The PDK used here is IHP SG13G2 with a modified .lib file: the timing, capacitance and power values were changed, while the .lef, .gds and wire RC files are unchanged. All results below are for the modified .lib, and differ from what the original PDK gives.

## src/rtl/deserializer_4bit_if.sv

```systemverilog
// Handshake and data bundle between a serial source/consumer and deserializer_4bit.
// PAR_ERR is present only when PARITY_EN is defined.
`default_nettype none

interface deserializer_4bit_if;
    logic       S_IN;
    logic       S_EN;
    logic       START;
    logic       Q_READY;
    logic       CLR_OVR;
    logic [3:0] Q;
    logic       Q_VALID;
    logic       BUSY;
    logic       OVERRUN;
`ifdef PARITY_EN
    logic       PAR_ERR;
`endif

    // Stream source and word consumer side
    modport master (
        output S_IN, S_EN, START, Q_READY, CLR_OVR,
        input  Q, Q_VALID, BUSY, OVERRUN
`ifdef PARITY_EN
        , input PAR_ERR
`endif
    );

    // Deserializer side
    modport slave (
        input  S_IN, S_EN, START, Q_READY, CLR_OVR,
        output Q, Q_VALID, BUSY, OVERRUN
`ifdef PARITY_EN
        , output PAR_ERR
`endif
    );
endinterface

`default_nettype wire

```

## src/rtl/deserializer_4bit.sv

```systemverilog
//==============================================================================
// Module   : deserializer_4bit
// Purpose  : Strobed serial-to-4-bit deserializer with START framing, a
//            one-word output holding register, sticky OVERRUN and optional
//            parity (macro PARITY_EN adds PAR state and PAR_ERR).
// Revision : 1.0 - initial release
//==============================================================================
`default_nettype none

module deserializer_4bit #(
    parameter int MSB_FIRST = 1,
    parameter int PAR_ODD   = 0
) (
    input  wire logic          CLK,
    input  wire logic          RESET,
    deserializer_4bit_if.slave bus
);

    typedef enum logic [1:0] {
        ST_IDLE  = 2'd0,
`ifdef PARITY_EN
        ST_PAR   = 2'd2,
`endif
        ST_SHIFT = 2'd1
    } state_t;

    state_t     state_q;
    logic [1:0] cnt_q;
    logic [3:0] sr_q;
    logic [3:0] q_q;
    logic       q_valid_q;
    logic       busy_q;
    logic       ovr_q;

    logic [3:0] w_first;
    logic [3:0] w_shifted;
    logic [3:0] w_word;
    logic       w_complete;
    logic       w_accept;

    // Where the first bit of a frame starts decides which end it finishes at
    assign w_first   = (MSB_FIRST != 0) ? {3'b000, bus.S_IN} : {bus.S_IN, 3'b000};
    assign w_shifted = (MSB_FIRST != 0) ? {sr_q[2:0], bus.S_IN} : {bus.S_IN, sr_q[3:1]};
    assign w_accept  = !q_valid_q || bus.Q_READY;

`ifdef PARITY_EN
    logic w_par_ok;
    logic w_par_fail;
    logic par_err_q;

    assign w_par_ok   = (((^sr_q) ^ bus.S_IN) == (PAR_ODD != 0));
    assign w_complete = (state_q == ST_PAR) && bus.S_EN && !bus.START && w_par_ok;
    assign w_par_fail = (state_q == ST_PAR) && bus.S_EN && !bus.START && !w_par_ok;
    assign w_word     = sr_q;
    assign bus.PAR_ERR = par_err_q;
`else
    logic w_unused_par_odd;

    assign w_unused_par_odd = (PAR_ODD != 0);
    assign w_complete = (state_q == ST_SHIFT) && bus.S_EN && !bus.START && (cnt_q == 2'd3);
    assign w_word     = w_shifted;
`endif

    always_ff @(posedge CLK) begin
        if (RESET) begin
            state_q   <= ST_IDLE;
            cnt_q     <= 2'd0;
            sr_q      <= 4'b0000;
            q_q       <= 4'b0000;
            q_valid_q <= 1'b0;
            busy_q    <= 1'b0;
            ovr_q     <= 1'b0;
`ifdef PARITY_EN
            par_err_q <= 1'b0;
`endif
        end else begin
            // A load on the same edge as a consume keeps Q_VALID high
            if (w_complete && w_accept) begin
                q_q       <= w_word;
                q_valid_q <= 1'b1;
            end else if (bus.Q_READY) begin
                q_valid_q <= 1'b0;
            end

            if (w_complete && !w_accept) begin
                ovr_q <= 1'b1;
            end else if (bus.CLR_OVR) begin
                ovr_q <= 1'b0;
            end
`ifdef PARITY_EN
            if (w_par_fail) begin
                par_err_q <= 1'b1;
            end else if (bus.CLR_OVR) begin
                par_err_q <= 1'b0;
            end
`endif

            if (bus.S_EN) begin
                if (bus.START) begin
                    // START always opens a fresh frame, aborting any partial one
                    sr_q    <= w_first;
                    cnt_q   <= 2'd1;
                    state_q <= ST_SHIFT;
                    busy_q  <= 1'b1;
                end else begin
                    case (state_q)
                        ST_SHIFT: begin
                            sr_q  <= w_shifted;
                            cnt_q <= cnt_q + 2'd1;
                            if (cnt_q == 2'd3) begin
`ifdef PARITY_EN
                                state_q <= ST_PAR;
                                busy_q  <= 1'b1;
`else
                                state_q <= ST_IDLE;
                                busy_q  <= 1'b0;
`endif
                            end
                        end
`ifdef PARITY_EN
                        ST_PAR: begin
                            state_q <= ST_IDLE;
                            busy_q  <= 1'b0;
                        end
`endif
                        ST_IDLE: begin
                            state_q <= ST_IDLE;
                        end
                        default: begin
                            state_q <= ST_IDLE;
                            busy_q  <= 1'b0;
                        end
                    endcase
                end
            end
        end
    end

    assign bus.Q       = q_q;
    assign bus.Q_VALID = q_valid_q;
    assign bus.BUSY    = busy_q;
    assign bus.OVERRUN = ovr_q;

endmodule

`default_nettype wire

```

## src/flat_wrapper.sv

```systemverilog
// flat-port wrapper written by rule: the top's interface ports become plain ports
module deserializer_4bit_flat 
#(
    parameter int MSB_FIRST = 1,
    parameter int PAR_ODD   = 0
)
  (CLK, RESET, bus_S_IN, bus_S_EN, bus_START, bus_Q_READY, bus_CLR_OVR, bus_Q, bus_Q_VALID, bus_BUSY, bus_OVERRUN);
  deserializer_4bit_if bus_i ();
  input  wire logic CLK;
  input  wire logic RESET;
  input wire logic [$bits(bus_i.S_IN)-1:0] bus_S_IN;
  input wire logic [$bits(bus_i.S_EN)-1:0] bus_S_EN;
  input wire logic [$bits(bus_i.START)-1:0] bus_START;
  input wire logic [$bits(bus_i.Q_READY)-1:0] bus_Q_READY;
  input wire logic [$bits(bus_i.CLR_OVR)-1:0] bus_CLR_OVR;
  output wire logic [$bits(bus_i.Q)-1:0] bus_Q;
  output wire logic [$bits(bus_i.Q_VALID)-1:0] bus_Q_VALID;
  output wire logic [$bits(bus_i.BUSY)-1:0] bus_BUSY;
  output wire logic [$bits(bus_i.OVERRUN)-1:0] bus_OVERRUN;
  assign bus_i.S_IN = bus_S_IN;
  assign bus_i.S_EN = bus_S_EN;
  assign bus_i.START = bus_START;
  assign bus_i.Q_READY = bus_Q_READY;
  assign bus_i.CLR_OVR = bus_CLR_OVR;
  assign bus_Q = bus_i.Q;
  assign bus_Q_VALID = bus_i.Q_VALID;
  assign bus_BUSY = bus_i.BUSY;
  assign bus_OVERRUN = bus_i.OVERRUN;
  deserializer_4bit #(.MSB_FIRST(MSB_FIRST), .PAR_ODD(PAR_ODD)) u_core (.CLK(CLK), .RESET(RESET), .bus(bus_i));
endmodule
```

## config.mk

```make
export PLATFORM = ihp-sg13g2
export DESIGN_NAME = deserializer_4bit_flat
export DESIGN_NICKNAME = d
export VERILOG_FILES = /design/src/rtl/deserializer_4bit_if.sv /design/src/rtl/deserializer_4bit.sv /design/src/flat_wrapper.sv
export SDC_FILE = /design/constraint.sdc
export NUM_CORES = 1
export LEC_CHECK = 0
export BUFFER_PORTS_ARGS = -buffer_cell sg13g2_buf_2
export CELL_PAD_IN_SITES_DETAIL_PLACEMENT = 0
export CELL_PAD_IN_SITES_GLOBAL_PLACEMENT = 2
export CORE_AREA = 25 25 88 91
export CTS_CLUSTER_SIZE = 5
export DETAILED_ROUTE_END_ITERATION = 12
export DIE_AREA = 0 0 113 116
export LIB_FILES = /design/modified/sg13g2_stdcell_typ_1p20V_25C.lib
export PLACE_DENSITY_LB_ADDON = 0.1
export SLEW_MARGIN = 25
export SYNTH_ARGS = -nofsm -noshare
export SYNTH_HDL_FRONTEND = slang
export SYNTH_SLANG_ARGS = --single-unit
export TNS_END_PERCENT = 100
```

## constraint.sdc

```tcl
create_clock -name CLK -period 1.41 [get_ports CLK]
set_input_delay 0.0705 -clock CLK [delete_from_list [all_inputs] [get_ports CLK]]
set_output_delay 0.0705 -clock CLK [all_outputs]
set_load 0.005 [all_outputs]
```

## ihp-sg13g2_excerpts/config.mk

```make
# From ihp-sg13g2/config.mk (excerpt)
# A value set with ?= is a default, which the design's own settings replace.
export DONT_USE_CELLS += \
sg13g2_lgcp_1 \
sg13g2_sighold \
sg13g2_slgcp_1 \
sg13g2_dfrbp_2
export MIN_ROUTING_LAYER    ?= Metal2
export MAX_ROUTING_LAYER    ?= Metal5
```

## ihp-sg13g2_excerpts/tech.lef

```lef
# From ihp-sg13g2/lef/sg13g2_tech.lef (excerpt)
LAYER Metal2
  TYPE ROUTING ;
  DIRECTION VERTICAL ;
  PITCH 0.48 ;
  WIDTH 0.20 ;
END Metal2
LAYER Metal3
  TYPE ROUTING ;
  DIRECTION HORIZONTAL ;
  PITCH 0.42 ;
  WIDTH 0.20 ;
END Metal3
LAYER Metal4
  TYPE ROUTING ;
  DIRECTION VERTICAL ;
  PITCH 0.48 ;
  WIDTH 0.20 ;
END Metal4
LAYER Metal5
  TYPE ROUTING ;
  DIRECTION HORIZONTAL ;
  PITCH 0.42 ;
  WIDTH 0.20 ;
END Metal5
# From ihp-sg13g2/lef/sg13g2_stdcell.lef (excerpt)
SITE CoreSite
  CLASS CORE ;
  SIZE 0.48 BY 3.78 ;
END CoreSite
```

## ihp-sg13g2_excerpts/setRC.tcl

```tcl
# From ihp-sg13g2/setRC.tcl (excerpt)
# kohm/um and pF/um, for estimates until the routed wires are extracted.
set_layer_rc -layer Metal2 -resistance 2.53519E-03 -capacitance 1.69121E-04
set_layer_rc -layer Metal3 -resistance 1.54329E-03 -capacitance 1.82832E-04
set_layer_rc -layer Metal4 -resistance 6.31424E-04 -capacitance 1.66454E-04
set_layer_rc -layer Metal5 -resistance 6.84051E-04 -capacitance 8.57431E-05
set_wire_rc -signal -resistance 2.07259E-03 -capacitance 1.73072E-04
set_wire_rc -clock -resistance 2.48603E-03 -capacitance 1.44812E-04
```

## ihp-sg13g2_excerpts/modified/cells.lib

```liberty
/* modified .lib (not the original values) */
/* An excerpt, not the whole library; the values are the modified ones that the flow read. It holds,
   for a selection of cell families, the type with the most total area after synthesis of the first
   run. It also covers part of the worst setup path after layout of the first run. Delay tables are
   given for some arcs of that path, cut to the rows and columns near its slews and loads. Of an
   arc's conditions, only those that set its delay on the path are kept. Further tables are
   examples, with their first few index points only. Other cells, attributes and tables are omitted.
   */
/* /design/modified/sg13g2_stdcell_typ_1p20V_25C.lib (modified) */
library (sg13g2_stdcell_typ_1p20V_25C) {
  delay_model : table_lookup;
  capacitive_load_unit (1,pf);
  leakage_power_unit : "1pW";
  time_unit : "1ns";
  voltage_unit : "1V";
  nom_voltage : 1.2;
  power_lut_template (POWER_7x7ds1) {
    variable_1 : input_transition_time;
    variable_2 : total_output_net_capacitance;
  }
  lu_table_template (TIMING_DELAY_7x7ds1) {
    variable_1 : input_net_transition;
    variable_2 : total_output_net_capacitance;
  }
  power_lut_template (passive_POWER_7x1ds1) {
    variable_1 : input_transition_time;
  }
  cell (sg13g2_a21oi_1) {
    area : 9.072;
    cell_leakage_power : 156.833;
    pin (Y) {
      direction : "output";
      function : "!((A1*A2)+B1)";
      timing () {
        related_pin : "A1";
        timing_sense : negative_unate;
        timing_type : combinational;
        cell_rise (TIMING_DELAY_7x7ds1) {
          index_1 ("0.0186, 0.0966");
          index_2 ("0.001, 0.0234");
          values ( \
            "0.0417501, 0.159046", \
            "0.0646565, 0.187934" \
          );
        }
      }
    }
    pin (A1) {
      direction : "input";
      capacitance : 0.00325503;
    }
    pin (A2) {
      direction : "input";
      capacitance : 0.00329345;
    }
    pin (B1) {
      direction : "input";
      capacitance : 0.00310855;
    }
  }
  cell (sg13g2_and2_1) {
    area : 9.072;
    cell_leakage_power : 348.153;
    pin (X) {
      direction : "output";
      function : "(A*B)";
      timing () {
        related_pin : "A";
        timing_sense : positive_unate;
        timing_type : combinational;
        cell_rise (TIMING_DELAY_7x7ds1) {
          index_1 ("0.0186, 0.0966, 0.174");
          index_2 ("0.001, 0.0234");
          values ( \
            "0.0490601, 0.0999607", \
            "0.0728805, 0.124501", \
            "0.0885121, 0.140744" \
          );
        }
      }
    }
    pin (A) {
      direction : "input";
      capacitance : 0.00241543;
    }
    pin (B) {
      direction : "input";
      capacitance : 0.00240931;
    }
  }
  cell (sg13g2_buf_1) {
    area : 7.2576;
    cell_leakage_power : 251.523;
    pin (X) {
      direction : "output";
      function : "A";
      timing () {
        related_pin : "A";
        timing_sense : positive_unate;
        timing_type : combinational;
        cell_rise (TIMING_DELAY_7x7ds1) {
          index_1 ("0.0186, 0.0966");
          index_2 ("0.001, 0.0234");
          values ( \
            "0.0442338, 0.10263", \
            "0.0738471, 0.132813" \
          );
        }
      }
    }
    pin (A) {
      direction : "input";
      capacitance : 0.00233129;
    }
  }
  cell (sg13g2_dfrbpq_1) {
    area : 48.9888;
    cell_leakage_power : 755.564;
    pin (Q) {
      direction : "output";
      function : "IQ";
      timing () {
        related_pin : "CLK";
        timing_sense : non_unate;
        timing_type : rising_edge;
        cell_rise (TIMING_DELAY_7x7ds1) {
          index_1 ("0.0186, 0.0966");
          index_2 ("0.001, 0.0234, 0.039");
          values ( \
            "0.132865, 0.188323, 0.225141", \
            "0.164801, 0.220747, 0.257664" \
          );
        }
      }
    }
    pin (CLK) {
      direction : "input";
      capacitance : 0.0034898;
      internal_power () {
        rise_power (passive_POWER_7x1ds1) {
          index_1 ("0.0186, 0.0966, 0.174");
          values ( \
            "0.00718042, 0.00692933, 0.00694648" \
          );
        }
      }
    }
    pin (D) {
      direction : "input";
      capacitance : 0.00178872;
    }
    pin (RESET_B) {
      direction : "input";
      capacitance : 0.00640919;
    }
    ff (IQ,IQN) {
      clear : "RESET_B'";
      clocked_on : "CLK";
      next_state : "D";
    }
  }
  cell (sg13g2_inv_1) {
    area : 5.4432;
    cell_leakage_power : 129.157;
    pin (Y) {
      direction : "output";
      function : "!(A)";
      timing () {
        related_pin : "A";
        timing_sense : negative_unate;
        timing_type : combinational;
        cell_rise (TIMING_DELAY_7x7ds1) {
          index_1 ("0.0186, 0.0966");
          index_2 ("0.001, 0.0234");
          values ( \
            "0.0176856, 0.0730113", \
            "0.0342567, 0.109546" \
          );
        }
      }
    }
    pin (A) {
      direction : "input";
      capacitance : 0.00392841;
    }
  }
  cell (sg13g2_mux2_1) {
    area : 18.144;
    cell_leakage_power : 342.411;
    pin (X) {
      direction : "output";
      function : "(!S*A0)+(S*A1)";
      timing () {
        related_pin : "S";
        timing_sense : negative_unate;
        timing_type : combinational;
        when : "(A0 * !A1)";
        cell_fall (TIMING_DELAY_7x7ds1) {
          index_1 ("0.0966, 0.174, 0.3294");
          index_2 ("0.001, 0.0234, 0.039");
          values ( \
            "0.21155, 0.292736, 0.337323", \
            "0.237717, 0.318758, 0.363528", \
            "0.275252, 0.356408, 0.401055" \
          );
        }
      }
      internal_power () {
        related_pin : "S";
        rise_power (POWER_7x7ds1) {
          index_1 ("0.0186, 0.0966, 0.174");
          index_2 ("0.001, 0.0234, 0.039");
          values ( \
            "0.0104383, 0.010876, 0.0109076", \
            "0.0103332, 0.0107487, 0.0108159", \
            "0.0102974, 0.0106314, 0.0107023" \
          );
        }
      }
    }
    pin (A0) {
      direction : "input";
      capacitance : 0.00300299;
    }
    pin (A1) {
      direction : "input";
      capacitance : 0.00311538;
    }
    pin (S) {
      direction : "input";
      capacitance : 0.00545433;
    }
  }
  cell (sg13g2_nand3_1) {
    area : 9.072;
    cell_leakage_power : 131.649;
    pin (Y) {
      direction : "output";
      function : "!(A*B*C)";
    }
    pin (A) {
      direction : "input";
      capacitance : 0.00336933;
    }
    pin (B) {
      direction : "input";
      capacitance : 0.0035211;
    }
    pin (C) {
      direction : "input";
      capacitance : 0.00348563;
    }
  }
  cell (sg13g2_nand4_1) {
    area : 10.8864;
    pin (Y) {
      direction : "output";
      function : "!(A*B*C*D)";
      timing () {
        related_pin : "C";
        timing_sense : negative_unate;
        timing_type : combinational;
        cell_fall (TIMING_DELAY_7x7ds1) {
          index_1 ("0.0966, 0.174");
          index_2 ("0.001, 0.0234, 0.039");
          values ( \
            "0.134195, 0.367491, 0.524833", \
            "0.157137, 0.400858, 0.559089" \
          );
        }
      }
    }
    pin (A) {
      direction : "input";
      capacitance : 0.00335911;
    }
    pin (B) {
      direction : "input";
      capacitance : 0.0035221;
    }
    pin (C) {
      direction : "input";
      capacitance : 0.00354401;
    }
    pin (D) {
      direction : "input";
      capacitance : 0.00350923;
    }
  }
  cell (sg13g2_nor2b_1) {
    area : 9.072;
    cell_leakage_power : 354.302;
    pin (Y) {
      direction : "output";
      function : "!(A+!B_N)";
      internal_power () {
        related_pin : "B_N";
        rise_power (POWER_7x7ds1) {
          index_1 ("0.0186, 0.0966, 0.174");
          index_2 ("0.001, 0.0234");
          values ( \
            "0.00397291, 0.00412521", \
            "0.0038822, 0.00407714", \
            "0.00385183, 0.00403088" \
          );
        }
      }
    }
    pin (A) {
      direction : "input";
      capacitance : 0.00353741;
    }
    pin (B_N) {
      direction : "input";
      capacitance : 0.00274178;
    }
  }
  cell (sg13g2_nor3_2) {
    area : 16.3296;
    pin (Y) {
      direction : "output";
      function : "!(A+B+C)";
      timing () {
        related_pin : "B";
        timing_sense : negative_unate;
        timing_type : combinational;
        cell_rise (TIMING_DELAY_7x7ds1) {
          index_1 ("0.0966, 0.174, 0.3294");
          index_2 ("0.001, 0.0468, 0.078");
          values ( \
            "0.0758571, 0.253715, 0.370838", \
            "0.0882342, 0.275974, 0.39332", \
            "0.103544, 0.318475, 0.438693" \
          );
        }
      }
    }
    pin (A) {
      direction : "input";
      capacitance : 0.00696922;
    }
    pin (B) {
      direction : "input";
      capacitance : 0.00695968;
    }
    pin (C) {
      direction : "input";
      capacitance : 0.00674194;
    }
  }
  cell (sg13g2_o21ai_1) {
    area : 9.072;
    cell_leakage_power : 254.546;
    pin (Y) {
      direction : "output";
      function : "!((A1+A2)*B1)";
      timing () {
        related_pin : "A1";
        timing_sense : negative_unate;
        timing_type : combinational;
        cell_rise (TIMING_DELAY_7x7ds1) {
          index_1 ("0.0186, 0.0966");
          index_2 ("0.001, 0.0234, 0.039");
          values ( \
            "0.0528048, 0.176665, 0.261477", \
            "0.0753252, 0.202265, 0.287301" \
          );
        }
      }
    }
    pin (A1) {
      direction : "input";
      capacitance : 0.00333783;
    }
    pin (A2) {
      direction : "input";
      capacitance : 0.00330719;
    }
    pin (B1) {
      direction : "input";
      capacitance : 0.00317753;
    }
  }
  cell (sg13g2_or4_1) {
    area : 14.5152;
    cell_leakage_power : 311.514;
    pin (X) {
      direction : "output";
      function : "(A+B+C+D)";
      timing () {
        related_pin : "A";
        timing_sense : positive_unate;
        timing_type : combinational;
        cell_rise (TIMING_DELAY_7x7ds1) {
          index_1 ("0.0186, 0.0966");
          index_2 ("0.001, 0.0234");
          values ( \
            "0.0533645, 0.108381", \
            "0.0873977, 0.142293" \
          );
        }
      }
    }
    pin (A) {
      direction : "input";
      capacitance : 0.00320893;
    }
    pin (B) {
      direction : "input";
      capacitance : 0.00309647;
    }
    pin (C) {
      direction : "input";
      capacitance : 0.00305584;
    }
    pin (D) {
      direction : "input";
      capacitance : 0.00295404;
    }
  }
  cell (sg13g2_tiehi) {
    area : 7.2576;
    cell_leakage_power : 148.649;
    pin (L_HI) {
      direction : "output";
      function : "1";
    }
  }
}
```

Results with the modified .lib:
======== The excerpt's cells in the synthesized netlist of the first run ========
instances and area
  cell             number  area (um2)
  dfrbpq_1         13      636.9
  nor2b_1          12      108.9
  mux2_1           5       90.7
  a21oi_1          4       36.3
  nand3_1          3       27.2
  o21ai_1          3       27.2
  nor3_2           1       16.3
  buf_1            2       14.5
  or4_1            1       14.5
  nand4_1          1       10.9
  and2_1           1       9.1
  tiehi            1       7.3
  inv_1            1       5.4
  other types (6)  12      107.0
  total            60      1112.2

======== Cell delays on the worst setup path of the routed design of the first run ========
With extracted wires. A load is pins plus wire; the timer also models wire resistance, so a delay can differ from the table's value at that load.
start of the path
  kind .................................... register -> register
  clock arrival at the launching flip-flop .. 0.1598 ns
arc by arc
  cell      arc       edges         input wire delay (ns)  input slew (ns)  load (pF)  arc delay (ns)
  dfrbpq_1  CLK -> Q  rise -> rise  0.0000                 0.0765           0.0297     0.2270
  nand4_1   C -> Y    rise -> fall  0.0001                 0.1070           0.0103     0.2343
  nor3_2    B -> Y    fall -> rise  0.0001                 0.1882           0.0274     0.1991
  mux2_1    S -> X    rise -> fall  0.0005                 0.1791           0.0034     0.2475
at the end point
  data arrival time ....................... 1.0685 ns
  required time ........................... 1.4762 ns
  setup slack ............................. 0.4077 ns

Results with the modified .lib:
==> results.txt, run 1 <==
The maximum root-to-sink buffer count came out at 2. Synthesis produced 60 cells. The arrival time of data at the critical path endpoint is 1.07 ns. After synthesis, the largest area contributor takes up 57.26% of total cell area. The area of the multi-input gates came out at 448.2 um2. The final count of pins violating max slew is 0. The number of nets in the finished design is 98. The count of synthesis-stage warnings from yosys is 1. By startpoint and endpoint, the worst setup path is classified as reg -> reg. Cells with a size suffix above 1 make up 20.00% of the layout. The placeable core area is 0.004010 mm2. The minimum period implied by the final worst setup slack is 1.002 ns. Traced cell by cell, the critical path runs through nand4_1 -> nor3_2 -> mux2_1. Counting distinct cell types in the post-synthesis netlist gives 19. The post-placement cell area came out at 0.001325 mm2. The count of buffers added by post-CTS timing repair for setup is 0. Setup violations remaining at the end of the flow were counted as 0. The initial antenna violation count is 0.

The worst setup path is captured at a register. The initial cell density of the core is 27.74%. After detailed routing, the number of vias per cell comes to 5.189.

Registers take 636.9 um2. Of all nets on the critical path, the largest fanout is 7. Measured on the finished design, the core utilization comes to 34.07%. The synthesized design contains 13 register bits. The weighted congestion at the end of routability-driven global placement is 0.4778.

The count of input and output buffers is 13. The setup slack of the critical path after layout is 0.4077 ns. The number of hold-slack violations in the final timing report came out at 0. The peak per-stage delay on the critical path is 0.25 ns. Yosys instantiated no cell more often than sg13g2_dfrbpq_1. The I/O pin count came out at 14. STA classifies the critical path startpoint as a register. The post-route setup TNS came out at 0 ns. The detailed-route wire length per cell is 21.01 um.

For this design, the slowest cell found on the critical path is sg13g2_mux2_1. The max-fanout violation count is 0. The overflow left after global routing came out at 0. The post-synth design cell area is 0.001112 mm2. For this floorplan the total number of well-tap instances is 0. The count of clock tree sinks is 13. The combined buffer and inverter count along the critical path came out at 0. Entering global routing, the biggest net connects 9 pins. The area growth from synthesis to layout is 22.84%. The diode insertion count for antenna repair is 0.

The fill cell total of the finished layout is 282. The post-route clock skew is 0.002133 ns. The first global-routing pass estimated 3096 um of wire. Of all cell types, the one taking the most synthesized area is sg13g2_dfrbpq_1. The master cell of the clock root buffer is sg13g2_buf_2. Yosys attributes the largest share of cell area to sg13g2_dfrbpq_1 (57%), sg13g2_nor2b_1 (9.8%), sg13g2_mux2_1 (8.2%). The post-cts resize count came out at 0.

The portion of the clock cycle consumed by the worst path in the final layout is 71.08%. The commonest cells after synthesis are sg13g2_dfrbpq_1 (13), sg13g2_nor2b_1 (12), sg13g2_mux2_1 (5). The number of antenna-violating nets in the routed design is 0.

Broken down by cell family, the worst path's largest delay share belongs to simple AND/OR/NAND/NOR gates. The design area is 0.001366 mm2. The tightest min-delay check is of the in -> reg type.

The flow ran to the end, and the final reports show no timing, DRC or antenna violations. The clock latency reported for the late side of the worst-skew pair came out at 0.16 ns. The worst-case IR drop observed on VDD is 1.750 mV.

The number of detailed-routing iterations run before antenna repair is 4. The sequential fraction of the synthesis area came out at 57.26%. The routed wire length is 1891 um. The full die area is 0.01311 mm2. The width of the chip came out at 113 um. Among all flip-flop cells after synthesis, the most frequent one is sg13g2_dfrbpq_1.

The placed wire-length estimate came out at 1571 um. The number of max-capacitance violations reported is 0. In the global route stage, overall resource usage came out at 2.231%. TritonCTS built the clock tree. The relative slew slack is 91.19%. Setup repair after global routing left no endpoint under its margin. The die is 116 um tall. The power density relative to cell area came out at 375.7 mW/mm2. The clock input transition at the sequential cells of the worst setup and hold paths came out at 0.08 ns. The number of buffers created by CTS is 3. The synthesized area per cell is 18.54 um2. The hold-fix buffer count after cts came out at 0. The leakage power came out at 416.6 nW. The number of global-route vias before repair came to 503. The number of core rows came out at 17. The maximum operating frequency came out at 997.7 MHz. The actual transition at the worst max-transition pin came out at 0.2210 ns. The required time reported for the critical path endpoint came out at 1.48 ns. The DRC violation total after the first TritonRoute iteration came out at 10. The worst setup timing slack at the placement stage came out at 0.4143 ns.

The vias after detailed routing is 467. CTS built an H-tree with a depth of 1. After detailed routing, the number of remaining DRC violations is 0.
==> flip-flops by register name (all words and copies together), names as in the netlist <==
register,count
u_core.bus.OVERRUN,1
u_core.state_q,1
u_core.cnt_q,2
u_core.sr_q,3
u_core.bus.Q_VALID,1
u_core.bus.Q,4
u_core.bus.BUSY,1
==> path summary, 6_finish.rpt <==
path | start | to | slack [ns] | cells past startpoint
setup reg to reg | u_core.state_q[0]$_SDFFE_PP0P_ | u_core.bus.Q[2]$_SDFFE_PP0P_ | 0.41 | 3
hold reg to reg | u_core.bus.BUSY$_SDFFE_PP0P_ | u_core.bus.BUSY$_SDFFE_PP0P_ | 0.28 | 2
hold / removal | bus_CLR_OVR | u_core.bus.OVERRUN$_SDFFE_PP0P_ | 0.09 | 3
setup / recovery | u_core.state_q[0]$_SDFFE_PP0P_ | u_core.bus.Q[2]$_SDFFE_PP0P_ | 0.41 | 3
==> cell type report <==
type,instances,area share [%]
Clock buffer,4,3.054
Inverter,1,0.3984
Sequential cell,13,46.61
Multi-Input combinational cell,43,32.80
Timing Repair Buffer,16,10.23
Tie cell,13,6.906
==> through the flow <==
step / power, mW / hold slack (ns) / cells
after floorplan: 0.3578 / 0.1810 / 72
after global placement: 0.3734 / 0.2592 / 86
after detailed placement: 0.3729 / 0.2629 / 86
after CTS: 0.5196 / 0.08584 / 90
after global routing: 0.5387 / 0.07965 / 90
final: 0.5132 / 0.09271 / 90
==> cells by family after synthesis <==
logic type / Yosys count / share of synthesized area (%)
compound gates: 10 / 8.966
buf+inv: 3 / 1.795
mux: 5 / 8.157
flops: 13 / 57.26
other cells: 1 / 0.6526
simple gates: 28 / 23.17
==> per-layer routing <==
| metal | vias to the layer above | GRT usage [%] | wire [um] |
|---|---|---|---|
| Metal1 | 263 | - | - |
| Metal2 | 202 | 5.520 | 1030 |
| Metal3 | 2 | 3.583 | 829 |
| Metal4 | 0 | 0 | 31 |
| Metal5 | - | 0 | 0 |
==> power by group <==
part	total [mW]	switching (mW)	internal [mW]
Combinational	0.0336	0.0207	0.0129
Sequential	0.332	0.00540	0.326
Clock	0.148	0.0866	0.0609
==> cells in the final DEF, fill, tap and decap left out, types with 2 or more instances in the layout <==
cell	n
sg13g2_tiehi	13
sg13g2_nor2_1	3
sg13g2_a21oi_1	4
sg13g2_dfrbpq_1	13
sg13g2_a22oi_1	2
sg13g2_buf_2	16
sg13g2_nor2b_1	12
sg13g2_nand2b_1	2
sg13g2_buf_1	3
sg13g2_o21ai_1	3
sg13g2_mux2_1	5
sg13g2_nand3_1	3
sg13g2_nand2_1	3
==> worst reg2reg max path, delay by kind of cell (launching register included) <==
kind | cells | stage delay, ns
DFF | 1 | 0.23
muxes | 1 | 0.25
and+or+nand+nor | 2 | 0.43
Power figures use the tool's default switching activity.
==> inputs of run 2 (changes only) <==
==> constraint.sdc (replaced) <==
create_clock -name CLK -period 0.9 [get_ports CLK]
set_input_delay 0.045 -clock CLK [delete_from_list [all_inputs] [get_ports CLK]]
set_output_delay 0.045 -clock CLK [all_outputs]
set_load 0.005 [all_outputs]
Results with the modified .lib:
==> results.txt, run 2 (synthesis results as in run 1) <==
The ratio of cells with drive above 1 in the final layout is 22.68% (+2.7 points). The portion of the clock cycle consumed by the worst path in the final layout was 95.80% (+25 points). The die height is 116 um (unchanged). The instance count after placement with tap cells included came out at 92 (+7.0%). The number of buffers created by CTS came out at 3 (unchanged). The number of detailed-routing iterations run before antenna repair came out at 3 (-1). The flip-flop count of the largest register after layout came to 4 (unchanged). The clock latency reported for the late side of the worst-skew pair came out at 0.16 ns (about the same). The clock input transition at the sequential cells of the worst setup and hold paths came out at 0.08 ns (about the same). The part of the power in the clock network is 28.6% (-0.2 points).

The max-fanout violation count came out at 0 (unchanged). The DRC violation count after routing is 0 (unchanged). The share of the core filled with cells in the final layout came out at 35.88% (+1.8 points). The leakage power is 404.2 nW (-3.0%). The path class of the tightest hold or removal check is in -> reg. The weighted congestion at the end of routability-driven global placement is 0.4779 (about the same).

The relative slew slack came to 92.33% (+1.1 points). The full die area came out at 0.01311 mm2 (unchanged). The relative contribution of sequential cells to total power was 63.6% (-1.0 points).

The maximum net fanout on the critical path came out at 4 (-3). The initial antenna violation count is 0 (unchanged). The worst setup timing slack at the placement stage was -0.01542 ns (-0.4297 ns). The net switching component of the power was 0.1807 mW (+60%). The number of max-capacitance violations reported came out at 0 (unchanged). The count of clock tree sinks is 13 (unchanged).

The wire length of the first global-routing pass came out at 3168 um (+2.3%). The internal portion of total power is 0.6316 mW (+58%). The sum of Metal3 wire segment lengths after detailed routing came out at 855 um (+3.1%). The required time reported for the critical path endpoint is 0.96 ns (-0.52 ns). The maximum root-to-sink buffer count came out at 2 (unchanged). The number of tap cells inserted came to 0 (unchanged). The width of the chip came out at 113 um (unchanged). The switching power share of the total is 22.23% (+0.27 points). The post-route non-filler standard cell count came to 97 (+7.8%). The peak per-stage delay on the critical path came out at 0.21 ns (-0.04 ns). The I/O pin count is 14 (unchanged). The most common cell after layout, fill and taps aside is sg13g2_buf_2. The number of vias per cell came out at 4.979 (-4.0%). The arrival time of data at the critical path endpoint was 0.93 ns (-0.14 ns). The design area is 0.001439 mm2 (+5.3%). The placed wire-length estimate is 1631 um (+3.8%).

The overall routing resource usage came to 2.207% (-0.023 points). The combined buffer and inverter count along the critical path came to 1 (+1). The worst-case hold slack is 0.06723 ns (-0.02548 ns).

STA classifies the critical path endpoint as a register. The part of the power in combinational logic is 7.8% (+1.2 points). The diode insertion count for antenna repair came out at 0 (unchanged). The number of setup violations in the final report came out at 0 (unchanged). The depth of the CTS H-tree is 1 (unchanged). The power density relative to cell area came out at 564.8 mW/mm2 (+50%).

The setup slack of the critical path after layout came out at 0.03780 ns (-0.3699 ns). The number of hold-slack violations in the final timing report came to 0 (unchanged). Setup repair after global routing could not meet its margin everywhere. The detailed-route wire length per cell is 20.45 um (-2.7%). Walking the worst path, the cells encountered are nand4_1 -> nor3_2 -> buf_8 -> mux2_1. The post-route setup TNS came to 0 ns (unchanged).

The standard cell with the maximum stage delay on the critical path is sg13g2_nand4_1. The area growth from synthesis to layout came out at 29.36%. TritonCTS built the clock tree. The final count of pins violating max slew is 0 (unchanged). The number of nets in the finished design came out at 105 (+7.1%).

The number of global-route vias before repair was 532 (+5.8%). In this run the clock root is driven by a sg13g2_buf_2. The run finished with clean final reports.

The Metal4 routed wirelength is 0 um (-100%). The number of antenna-violating nets in the routed design came out at 0 (unchanged). The top cell types in the final layout, fill and taps aside, are sg13g2_buf_2 (16), sg13g2_tiehi (13), sg13g2_nor2b_1 (12). The maximum operating frequency was 1160 MHz (+16%). The overflow left after global routing is 0 (unchanged). The post-cts resize count is 0 (unchanged). On the critical path the largest part of the delay comes from simple AND/OR/NAND/NOR gates. The total routed wire length on the Metal2 layer is 1129 um (+9.6%). The placeable core area came out at 0.004010 mm2 (unchanged).

The actual transition at the worst max-transition pin came out at 0.1923 ns (-0.02869 ns). The maximum number of pins on one net before global-route repair is 9 (unchanged). The count of input and output buffers came out at 13 (unchanged).

The final total power is 0.8127 mW (+58%). The minimum period implied by the final worst setup slack came to 0.8622 ns (-0.1401 ns). The routed wire length came out at 1984 um (+4.9%). The post-placement cell area is 0.001374 mm2 (+3.7%). The post-route clock skew was 0.002830 ns (+0.0006960 ns).

The initial cell density of the core was 27.74% (unchanged). The DRC violation total after the first TritonRoute iteration was 22 (+12). The vias after detailed routing came out at 483 (+3.4%). STA classifies the critical path startpoint as a register. The number of core rows is 17 (unchanged). The worst vdd rail ir drop is 1.767 mV (+0.97%). The type of the setup path with the least slack is reg -> reg.
-- run 2: changes by cell type in the layout (fill, tap and decap cells not counted) --
| cell | before | now |
|---|---|---|
| sg13g2_buf_1 | 3 | 9 |
| sg13g2_buf_8 | 0 | 1 |
| sg13g2_dfrbpq_1 | 13 | 10 |
| sg13g2_dfrbpq_2 | 0 | 3 |
-- run 2: area by class of cell --
| class | instances | area [um2] |
|---|---|---|
| Fill cell | 279 | 2571 |
| Sequential cell | 13 | 642.3 |
| Multi-Input combinational cell | 43 | 448.2 |
| Timing Repair Buffer | 23 | 206.8 |
| Tie cell | 13 | 94.35 |
| Clock buffer | 4 | 41.73 |
| Inverter | 1 | 5.443 |
-- run 2: worst min-delay path, cell delays in order --
cell             delay, ns
sg13g2_buf_2          0.05
sg13g2_nand2b_1       0.08
sg13g2_o21ai_1        0.04
-- run 2: final timing paths --
path                                    from                         endpoint  slack [ns]  cells after the start
min reg2reg  u_core.bus.OVERRUN$_SDFFE_PP0P_  u_core.bus.OVERRUN$_SDFFE_PP0P_        0.28                      2
max           u_core.state_q[0]$_SDFFE_PP0P_     u_core.bus.Q[3]$_SDFFE_PP0P_        0.04                      4
min                              bus_CLR_OVR  u_core.bus.OVERRUN$_SDFFE_PP0P_        0.07                      3
max reg2reg   u_core.state_q[0]$_SDFFE_PP0P_     u_core.bus.Q[3]$_SDFFE_PP0P_        0.04                      4
-- run 2: repair_timing --
action | in CTS | in global routing
setup endpoints to repair | 4 | 1
setup buffers | 1 | 0
hold buffers | 0 | 0
pin swaps | 1 | 1
-- run 2: power groups by stage --
stage | clock network [mW] | logic, mW | registers, mW
2_1_floorplan | 0 | 0.0318 | 0.530
3_5_place_dp | 0 | 0.0639 | 0.528
4_1_cts | 0.247 | 0.0638 | 0.516
3_3_place_gp | 0 | 0.0638 | 0.528
6_report | 0.233 | 0.0634 | 0.517
5_1_grt | 0.269 | 0.0715 | 0.515
-- run 2: routing by layer --
metal | vias up | share of wire (%) | track usage, %
Metal1 | 279 | - | -
Metal2 | 204 | 57 | 5.309
Metal3 | 0 | 43 | 3.667
Metal4 | 0 | 0 | 0
Metal5 | - | 0 | 0
